==> config.mk <==
export PLATFORM = ihp-sg13g2
export DESIGN_NAME = pipe_stage_skid
export DESIGN_NICKNAME = d
export VERILOG_FILES = /design/src/rtl/pipe_stage_skid.sv
export SDC_FILE = /design/constraint.sdc
export NUM_CORES = 1
export LEC_CHECK = 0
export CAP_MARGIN = 20
export CORE_MARGIN = 20
export CORE_UTILIZATION = 55
export DETAILED_ROUTE_END_ITERATION = 8
export DONT_BUFFER_PORTS = 1
export PLACE_DENSITY_LB_ADDON = 0.08
export SYNTH_ARGS = -nofsm -noshare
export SYNTH_HDL_FRONTEND = slang
export SYNTH_SLANG_ARGS = --single-unit
==> constraint.sdc <==
create_clock -name clk -period 4.53 [get_ports clk]
set_input_delay 0.453 -clock clk [delete_from_list [all_inputs] [get_ports clk]]
set_output_delay 0.453 -clock clk [all_outputs]
set_load 0.02 [all_outputs]
==> src/rtl/pipe_stage_skid.sv <==
// Pipeline stage register with a two-entry skid buffer so the upstream ready is registered.
// Carries payload, bubble-cleared control, merged exception cause and delay-slot flag.
module pipe_stage_skid #(
    parameter int                    DATA_W      = 64,
    parameter int                    CTRL_W      = 16,
    parameter logic [CTRL_W-1:0]     CTRL_BUBBLE = {CTRL_W{1'b0}},
    parameter int                    CAUSE_W     = 5,
    parameter logic [CAUSE_W-1:0]    CAUSE_NONE  = 5'h1f,
    parameter logic [CAUSE_W-1:0]    CAUSE_ADEL  = 5'h04,
    parameter logic [CAUSE_W-1:0]    CAUSE_ADES  = 5'h05
) (
    input  logic                clk,
    input  logic                reset,
    input  logic                i_flush,
    input  logic                i_valid,
    output logic                o_ready,
    input  logic [DATA_W-1:0]   i_data,
    input  logic [CTRL_W-1:0]   i_ctrl,
    input  logic [CAUSE_W-1:0]  i_cause,
    input  logic                i_bad_addr,
    input  logic                i_dmem_we,
    input  logic                i_is_branch,
    output logic                o_valid,
    input  logic                i_ready,
    output logic [DATA_W-1:0]   o_data,
    output logic [CTRL_W-1:0]   o_ctrl,
    output logic [CAUSE_W-1:0]  o_cause,
    output logic                o_in_delay_slot
);

    // state    | meaning
    // ST_EMPTY | main invalid, skid invalid
    // ST_ONE   | main valid, skid invalid
    // ST_FULL  | main and skid valid, upstream stalled
    typedef enum logic [1:0] {
        ST_EMPTY = 2'd0,
        ST_ONE   = 2'd1,
        ST_FULL  = 2'd2
    } state_t;

    state_t state_q, state_d;
    logic   ready_q;
    logic   last_br_q;

    logic                main_ds_q,  skid_ds_q;
    logic [DATA_W-1:0]   main_data_q, skid_data_q;
    logic [CTRL_W-1:0]   main_ctrl_q, skid_ctrl_q;
    logic [CAUSE_W-1:0]  main_cause_q, skid_cause_q;

    logic                accept, emit;
    logic [CAUSE_W-1:0]  in_cause;
    logic                load_main_in, load_main_skid, load_skid;

    assign accept   = i_valid & ready_q;
    assign emit     = (state_q != ST_EMPTY) & i_ready;
    assign in_cause = i_bad_addr ? (i_dmem_we ? CAUSE_ADES : CAUSE_ADEL) : i_cause;

    always_comb begin
        state_d        = state_q;
        load_main_in   = 1'b0;
        load_main_skid = 1'b0;
        load_skid      = 1'b0;
        if (i_flush) begin
            state_d = ST_EMPTY;
        end else begin
            case (state_q)
                ST_EMPTY: begin
                    if (accept) begin
                        state_d      = ST_ONE;
                        load_main_in = 1'b1;
                    end
                end
                ST_ONE: begin
                    if (accept && emit) begin
                        load_main_in = 1'b1;
                    end else if (accept) begin
                        state_d   = ST_FULL;
                        load_skid = 1'b1;
                    end else if (emit) begin
                        state_d = ST_EMPTY;
                    end
                end
                ST_FULL: begin
                    if (emit) begin
                        state_d        = ST_ONE;
                        load_main_skid = 1'b1;
                    end
                end
                default: state_d = ST_EMPTY;
            endcase
        end
    end

    always_ff @(posedge clk or posedge reset) begin
        if (reset) begin
            state_q   <= ST_EMPTY;
            ready_q   <= 1'b1;
            last_br_q <= 1'b0;
        end else begin
            state_q <= state_d;
            ready_q <= (state_d != ST_FULL);
            if (i_flush)
                last_br_q <= 1'b0;
            else if (accept)
                last_br_q <= i_is_branch;
        end
    end

    // Main entry drives the outputs; the skid only refills it, so order is preserved.
    always_ff @(posedge clk or posedge reset) begin
        if (reset) begin
            main_data_q  <= '0;
            main_ctrl_q  <= CTRL_BUBBLE;
            main_cause_q <= CAUSE_NONE;
            main_ds_q    <= 1'b0;
        end else if (load_main_in) begin
            main_data_q  <= i_data;
            main_ctrl_q  <= i_ctrl;
            main_cause_q <= in_cause;
            main_ds_q    <= last_br_q;
        end else if (load_main_skid) begin
            main_data_q  <= skid_data_q;
            main_ctrl_q  <= skid_ctrl_q;
            main_cause_q <= skid_cause_q;
            main_ds_q    <= skid_ds_q;
        end
    end

    always_ff @(posedge clk or posedge reset) begin
        if (reset) begin
            skid_data_q  <= '0;
            skid_ctrl_q  <= CTRL_BUBBLE;
            skid_cause_q <= CAUSE_NONE;
            skid_ds_q    <= 1'b0;
        end else if (load_skid) begin
            skid_data_q  <= i_data;
            skid_ctrl_q  <= i_ctrl;
            skid_cause_q <= in_cause;
            skid_ds_q    <= last_br_q;
        end
    end

    assign o_ready         = ready_q;
    assign o_valid         = (state_q != ST_EMPTY);
    assign o_data          = main_data_q;
    assign o_ctrl          = o_valid ? main_ctrl_q  : CTRL_BUBBLE;
    assign o_cause         = o_valid ? main_cause_q : CAUSE_NONE;
    assign o_in_delay_slot = o_valid & main_ds_q;

endmodule

Yosys cells after proc, flatten, opt, wreduce, memory -nomap -nowiden
Cells that the tools add are included.
{"block": "classes", "mux": 31, "bitwise_logic": 3, "reduce_logical": 5, "eq_ne": 3}
{"cell": "64-bit 2-to-1 mux", "count": 2}
{"cell": "16-bit 2-to-1 mux", "count": 3}
{"cell": "5-bit 2-to-1 mux", "count": 4}
{"cell": "1-bit 2-to-1 mux", "count": 14}
{"cell": "2-bit 2-to-1 mux", "count": 6}
{"cell": "2-bit one-hot mux with 3 select lines", "count": 1}
{"cell": "2-bit nonzero test", "count": 3}
{"cell": "1-bit bitwise AND", "count": 3}
{"cell": "2-bit by 1-bit equality test with 1-bit output, second input constant", "count": 1}
{"cell": "2-bit equality test, second input constant", "count": 1}
{"cell": "2-bit logical NOT", "count": 1}
{"cell": "2-bit != test, second input constant", "count": 1}
{"cell": "1-bit one-hot mux with 2 select lines", "count": 1}
{"cell": "1-bit logical AND", "count": 1}
{"block": "word_totals", "regBits": 176, "elab_cells": 53, "in_bits": 93, "output_inout_bits": 88}

Depth between registers and ports, before layout
Gate-level depths: netlist of run 1.
{"block": "logic_depth", "word_depth": 8, "ltp_mapped": 7, "ltp_nobuf": 4}

Worst setup path after synthesis of run 1
No wires, ideal clock.
{"block": "synth_path", "path_type": "reg-to-output", "from": "register state_q[0]", "to": "output port o_ctrl[11]", "arrival_time_ps": 780, "required_time_ps": 4077, "path_stages_with_launch": 6, "setup_slack_ps": 3297, "path_cell_list": "dfrbpq_1 > buf_2 > or2_1 > buf_1 > buf_1 > and2_1"}
{"block": "synth_between", "elab_chain_cells": 2}
{"element": "start: declaration", "line_no": "41", "text": "state_t state_q, state_d;"}
{"element": "start signal: assignment", "line_no": "100", "text": "state_q <= state_d;"}
{"element": "2-bit nonzero test", "line_no": "144", "text": "assign o_valid = (state_q != ST_EMPTY);"}
{"element": "via o_valid", "line_no": "23", "text": "output logic o_valid,"}
{"element": "16-bit 2-to-1 mux", "line_no": "146", "text": "assign o_ctrl = o_valid ? main_ctrl_q : CTRL_BUBBLE;"}
{"element": "end: declaration", "line_no": "26", "text": "output logic [CTRL_W-1:0] o_ctrl,"}
The timed path passes the listed nets, and every way through them passes these cells.

Worst setup path after layout of run 1
{"block": "layout_path", "from": "register state_q[1]", "to": "register main_ctrl_q[8]"}
{"block": "layout_between", "elab_chain_cells": 7}
{"element": "2-bit nonzero test", "line_no": "55", "text": "assign emit = (state_q != ST_EMPTY) & i_ready;"}
{"element": "1-bit bitwise AND", "line_no": "55"}
{"element": "1-bit logical AND", "line_no": "74", "text": "if (accept && emit) begin"}
{"element": "1-bit 2-to-1 mux", "line_no": "74"}
{"element": "1-bit one-hot mux with 2 select lines", "line_no": "66", "text": "case (state_q)"}
{"element": "1-bit 2-to-1 mux", "line_no": "63", "text": "if (i_flush) begin"}
{"element": "16-bit 2-to-1 mux or 2-bit nonzero test (tied branches)"}
{"element": "end signal: assignment", "line_no": "118", "text": "main_ctrl_q <= i_ctrl;"}
{"element": "end signal: assignment", "line_no": "123", "text": "main_ctrl_q <= skid_ctrl_q;"}
{"element": "end: declaration", "line_no": "47", "text": "logic [CTRL_W-1:0] main_ctrl_q, skid_ctrl_q;"}
Several ways; a longest one is shown, not always the timed one.
A chain may end at the register's enable or synchronous reset.

==> impl_metrics.toml, run 1 <==
[run_status]
status = "finished with violations"
violations = "max-fanout violations"

[clocking]
cts_buffers = 49
cts.path.max_buffers = 3
root_buffer = "buf_8"
clock-sinks = 176
cts_tree = "done"
postCtsSetupBuffers = 0
cts_hold_buffers = 0
insertion_delay_ns = 0.37
post_cts_resized = 0
h-tree-depth = 5
path_clk_slew_ns = 0.03

[synthesis]
ys_types = 20
yosysMostFrequentCell = "mux2_1"
yosysSeqAreaShare_pct = 60.4
synth_top_area_cell = "dfrbpq_1"
synth-seq-cells = 176
synth_top_area_share_pct = 60.4
syn_area_per_cell_um2 = 27.7
syn_inst = 516
synth_ff_type = "dfrbpq_1"
syn_area_um2 = 14300
synth_nets = 609
ys_top_cells_by_count = "mux2_1 (260), dfrbpq_1 (176), and2_1 (17)"
yosysWarnings = 1
synthTopCellsByArea = "dfrbpq_1 (60%), mux2_1 (33%), buf_8 (1.5%)"

[sta]
hold_violations = 0
drv_fanout = 1
setup_ws_ns = 2.65
worst_slew_pin_slew_ns = 0.336
setup_viol = 0
rsz0062_at_grt = "false"
maxSlewHeadroom_pct = 86.6
slew_violations = 0
clock_skew_ns = 0.00748
finalCriticalPeriod_ns = 1.88
max_freq_mhz = 532
fin_crit_sh_pct = 41.5
setup_tns_ns = 0

[die]
fp.dieH_um = 201
io-pin-count = 181
die_w_um = 201
die-area_um2 = 40500
rows = 41
start_util_pct = 57.3
n_tap_cell = 0
core_area_um2 = 24900

[setup_path]
path_cells = "nor2b_2, nand3b_1, buf_1, buf_1, buf_1, buf_1, mux2_1, mux2_1"
critPathSlowestCell = "nand3b_1"
cp-end-kind = "register"
crit_type = "register to register"
cp.required_ns = 4.78
cpMostUsedCell = "buf_1"
arrival_ns = 2.13
cp-start-kind = "register"
cp_slowest_stage_delay_ns = 0.30
crit_fanout = 8

[final_layout]
drive_gt1_share_pct = 8.43
area_growth_pct = 11.0
fin_nets = 696
stdcell_area_um2 = 15900
antennaDiodeCount = 0

[placed_design]
gp_congestion = 0.551
dp_hpwl_um = 19300
place_area_um2 = 14300
place_ws_ns = 2.52
port_buffers = 0

[grt]
grt-ovfl-total = 0
grt.total_usage_pct = 8.19
antenna_found_initial = 0
grt_max_degree = 17
grt_pass1_vias = 4776
grt_pass1_wl_um = 36400

[drt]
metal2_length_um = 12400
vias_per_cell = 6.79
wl_per_cell_um = 40.0
first_pass_iters = 4
drtIter0Drc = 131
drc = 0
finalWirelength_um = 24700
postRouteAntennaNets = 0
route.metal3.wl_um = 11900
vias = 4191
wl_metal4_um = 341

[worst_hold_path]
hold_path_class = "primary input to register"

[power]
vdd_drop_max_v = 0.00569
powerDensity_nw_per_um2 = 303
p_leak_uw = 0.707

[flow_run]
maxCapViolCount = 0
sequential cells by signal, summed over array words and instances, names as in the netlist:
signal	count
state_q	2
o_ready	1
main_ctrl_q	16
skid_data_q	64
skid_cause_q	5
o_data	64
skid_ds_q	1
last_br_q	1
main_ds_q	1
main_cause_q	5
skid_ctrl_q	16
where the power goes:
| group | internal (uW) | total (uW) | switching (uW) |
|---|---|---|---|
| Combinational | 285 | 420 | 135 |
| Clock | 1060 | 1550 | 495 |
| Sequential | 2610 | 2840 | 227 |
critical path: cells and delay by family, from the launching register on:
| family | cells | cell delay (ns) |
|---|---|---|
| buffers and inverters | 4 | 0.79 |
| multiplexers | 2 | 0.29 |
| AND/OR/NAND/NOR | 2 | 0.45 |
| flip-flops | 1 | 0.24 |
final cells by class:
| type | instances | area, um^2 |
|---|---|---|
| inverter | 2 | 10.9 |
| multi-input combinational | 304 | 5130 |
| timing repair buffer | 70 | 508 |
| sequential | 176 | 8620 |
| clock buffer | 49 | 1500 |
| clock inverter | 16 | 87.1 |
| fill | 1082 | 9060 |
logic make-up after synthesis:
logic type / count (synthesis) / synth area share (%)
flip-flops: 176 / 60.4
buffers and inverters: 36 / 3.75
AND/OR/NAND/NOR: 40 / 2.60
multiplexers: 260 / 33.0
AO/OA/AOI/OAI: 4 / 0.254
per-stage QoR:
step | hold slack, ns | cells | total power, uW | utilization [%]
after global routing | 0.117 | 617 | 4980 | 63.6
final | 0.141 | 617 | 4810 | 63.6
after CTS | 0.130 | 617 | 4840 | 63.6
after global placement | 0.308 | 552 | 3270 | 57.2
after floorplan | 0.299 | 516 | 3180 | -
after detailed placement | 0.309 | 552 | 3280 | 57.2
metal layers:
metal   share of wire (%)  global-route usage (%)
Metal2                 50                    19.3
Metal3                 48                    14.0
Metal4                1.4                       0
Metal5                  0                       0
cell usage in the layout, fill, tap and decap left out:
master and count:
mux2_1 260, dfrbpq_1 176, buf_1 70, buf_8 33, inv_1 18, and2_1 17
buf_16 16, nand2_1 7, nand2b_1 6, nand3b_1 2, nor2b_1 2, a21oi_1 2
or2_1 2, o21ai_1 2, nand2b_2 1, nor3_2 1, nor2b_2 1, nor2_1 1
worst paths after layout:
| path | start | depth (start not counted) | slack [ns] | end |
|---|---|---|---|---|
| setup / recovery | state_q[1]$_DFF_PP0_ | 8 | 2.65 | main_ctrl_q[8]$_DFFE_PP0P_ |
| hold / removal | i_flush | 1 | 0.14 | last_br_q$_DFFE_PP0P_ |
| setup reg to reg | state_q[1]$_DFF_PP0_ | 8 | 2.65 | main_ctrl_q[8]$_DFFE_PP0P_ |
| hold reg to reg | skid_ctrl_q[12]$_DFFE_PP0P_ | 1 | 0.31 | skid_ctrl_q[12]$_DFFE_PP0P_ |
| max in group asynchronous | reset | 6 | 2.97 | o_data[23]$_DFFE_PP0P_ |
| min in group asynchronous | reset | 1 | 0.36 | skid_data_q[38]$_DFFE_PP0P_ |
(Power assumes the default switching activity.)
==> run 2, diff against run 1 <==
Clock period 4.53 ns to 1.8 ns, I/O delays scaled along.
==> impl_metrics.toml, run 2 (synthesized netlist as in run 1, its figures left out) <==
[power]
p_int_uw = 10100
seq_power_share_pct = 58.2
p_leak_uw = 0.641
clkPwrFrac_pct = 31.8
p_comb_share_pct = 10.0
p_switching_uw = 2230
powerDensity_nw_per_um2 = 704
switching_share_pct = 18.1
vdd_drop_max_v = 0.0279

[final_layout]
drive_gt1_share_pct = 11.2
seqCellArea_um2 = 8620
multi_input_area_um2 = 5130
fillCellCount = 995
area_growth_pct = 22.1
stdcell_area_um2 = 17400
fin_util_pct = 70.0
fin_nets = 793
final_cell_mix = "mux2_1 (260), dfrbpq_1 (176), dlygate4sd3_1 (85)"
final_common_cell = "mux2_1"
antennaDiodeCount = 0

[die]
die-area_um2 = 40500
rows = 41
die_w_um = 201
io-pin-count = 181
n_tap_cell = 0
fp.dieH_um = 201
start_util_pct = 57.3
core_area_um2 = 24900

[grt]
grt_pass1_vias = 5252
grt-ovfl-total = 0
grt.total_usage_pct = 8.95
grt_use_metal4_pct = 0
busiest_layer = "Metal2"
metal3_usage_pct = 14.3
grt_max_degree = 17
antenna_found_initial = 0
use_metal2_pct = 22.3
grt_pass1_wl_um = 40300

[sta]
hold_violations = 0
setup_tns_ns = 0
rsz0062_at_grt = "false"
setup_viol = 0
drv_fanout = 1
fin_crit_sh_pct = 83.3
worst_slew_pin_slew_ns = 0.432
slew_violations = 0
setup_ws_ns = 0.301
finalCriticalPeriod_ns = 1.50
max_freq_mhz = 667
whs_ns = 0.0136
maxSlewHeadroom_pct = 82.8
clock_skew_ns = 0.00402

[clocking]
postCtsSetupBuffers = 0
clock-sinks = 176
cts_buffers = 49
insertion_delay_ns = 0.37
cts_tree = "done"
h-tree-depth = 5
path_clk_slew_ns = 0.03
cts.path.max_buffers = 3
root_buffer = "buf_8"

[drt]
vias = 4605
finalWirelength_um = 26900
first_pass_iters = 4
drc = 0
vias_per_cell = 6.45
wl_per_cell_um = 37.7
drtIter0Drc = 179
postRouteAntennaNets = 0

[setup_path]
cp.required_ns = 1.62
crit_type = "register to output port"
arrival_ns = 1.32
crit_fanout = 8
cp_slowest_stage_delay_ns = 0.28
cp-end-kind = "output port"
path_cells = "or2_1, buf_1, and2_1"
cp_top_family = "simple AND/OR/NAND/NOR gates"
critPathSlowestCell = "buf_1"
crit_buf_inv = 1
cp-start-kind = "register"

[placed_design]
place_area_um2 = 14500
place_ws_ns = 0.275
dp_hpwl_um = 19900
gp_congestion = 0.555
port_buffers = 0

[worst_hold_path]
hold_path_class = "primary input to register"

[flow_run]
maxCapViolCount = 0

[run_status]
status = "finished with violations"
violations = "max-fanout violations"
run 2: changes by cell type in the layout (fill, tap and decap cells not counted), sizes merged:
cell         change
dlygate4sd3     +85
buf             +12
run 2: worst paths after layout:
kind | from | to | slack, ns | depth (start not counted)
max | state_q[0]$_DFF_PP0_ | o_ctrl[8] | 0.30 | 3
min | i_cause[2] | skid_cause_q[2]$_DFFE_PP1P_ | 0.01 | 2
max in group asynchronous | reset | skid_data_q[46]$_DFFE_PP0P_ | 1.23 | 4
max reg2reg | o_ready$_DFF_PP1_ | skid_data_q[48]$_DFFE_PP0P_ | 0.31 | 6
min reg2reg | skid_ctrl_q[9]$_DFFE_PP0P_ | skid_ctrl_q[9]$_DFFE_PP0P_ | 0.31 | 1
min in group asynchronous | reset | skid_data_q[56]$_DFFE_PP0P_ | 0.12 | 2
run 2: power groups by stage:
stage               Sequential [uW]  Clock, uW  Combinational, uW
finish                         7140       3910               1230
global route                   7230       4130               1340
CTS                            7160       3950               1230
detailed placement             7190          0               1090
global placement               7170          0               1050
floorplan                      7000          0                947
run 2: final cells by class:
| class | instances | share of cell area (%) |
|---|---|---|
| Timing Repair Buffer | 167 | 11.9 |
| Clock inverter | 16 | 0.499 |
| Multi-Input combinational cell | 304 | 29.4 |
| Sequential cell | 176 | 49.4 |
| Inverter | 2 | 0.0937 |
| Clock buffer | 49 | 8.63 |
run 2: through the flow:
step / power (uW) / std cells
detailed placement: 8270 / 564
CTS: 12300 / 714
finish: 12300 / 714
floorplan: 7950 / 516
global placement: 8220 / 562
global route: 12700 / 714
run 2: worst reg2reg max path, stage by stage, from the launching register on:
cell      delay (ns)
dfrbpq_1        0.17
nand2b_2        0.14
nor3_2          0.10
nand3b_1        0.39
buf_4           0.22
buf_2           0.16
mux2_1          0.17
run 2: per-layer routing:
metal   up-vias  wire length (um)
Metal1     2372                 -
Metal2     2217             14800
Metal3       16             12100
Metal4        0                33
Metal5        -                 0
run 2: timing repair:
item | 4_1_cts | 5_1_grt
endpoints found under the hold margin | 167 | 0
hold buffers | 85 | 0
gates resized for setup | 0 | 0
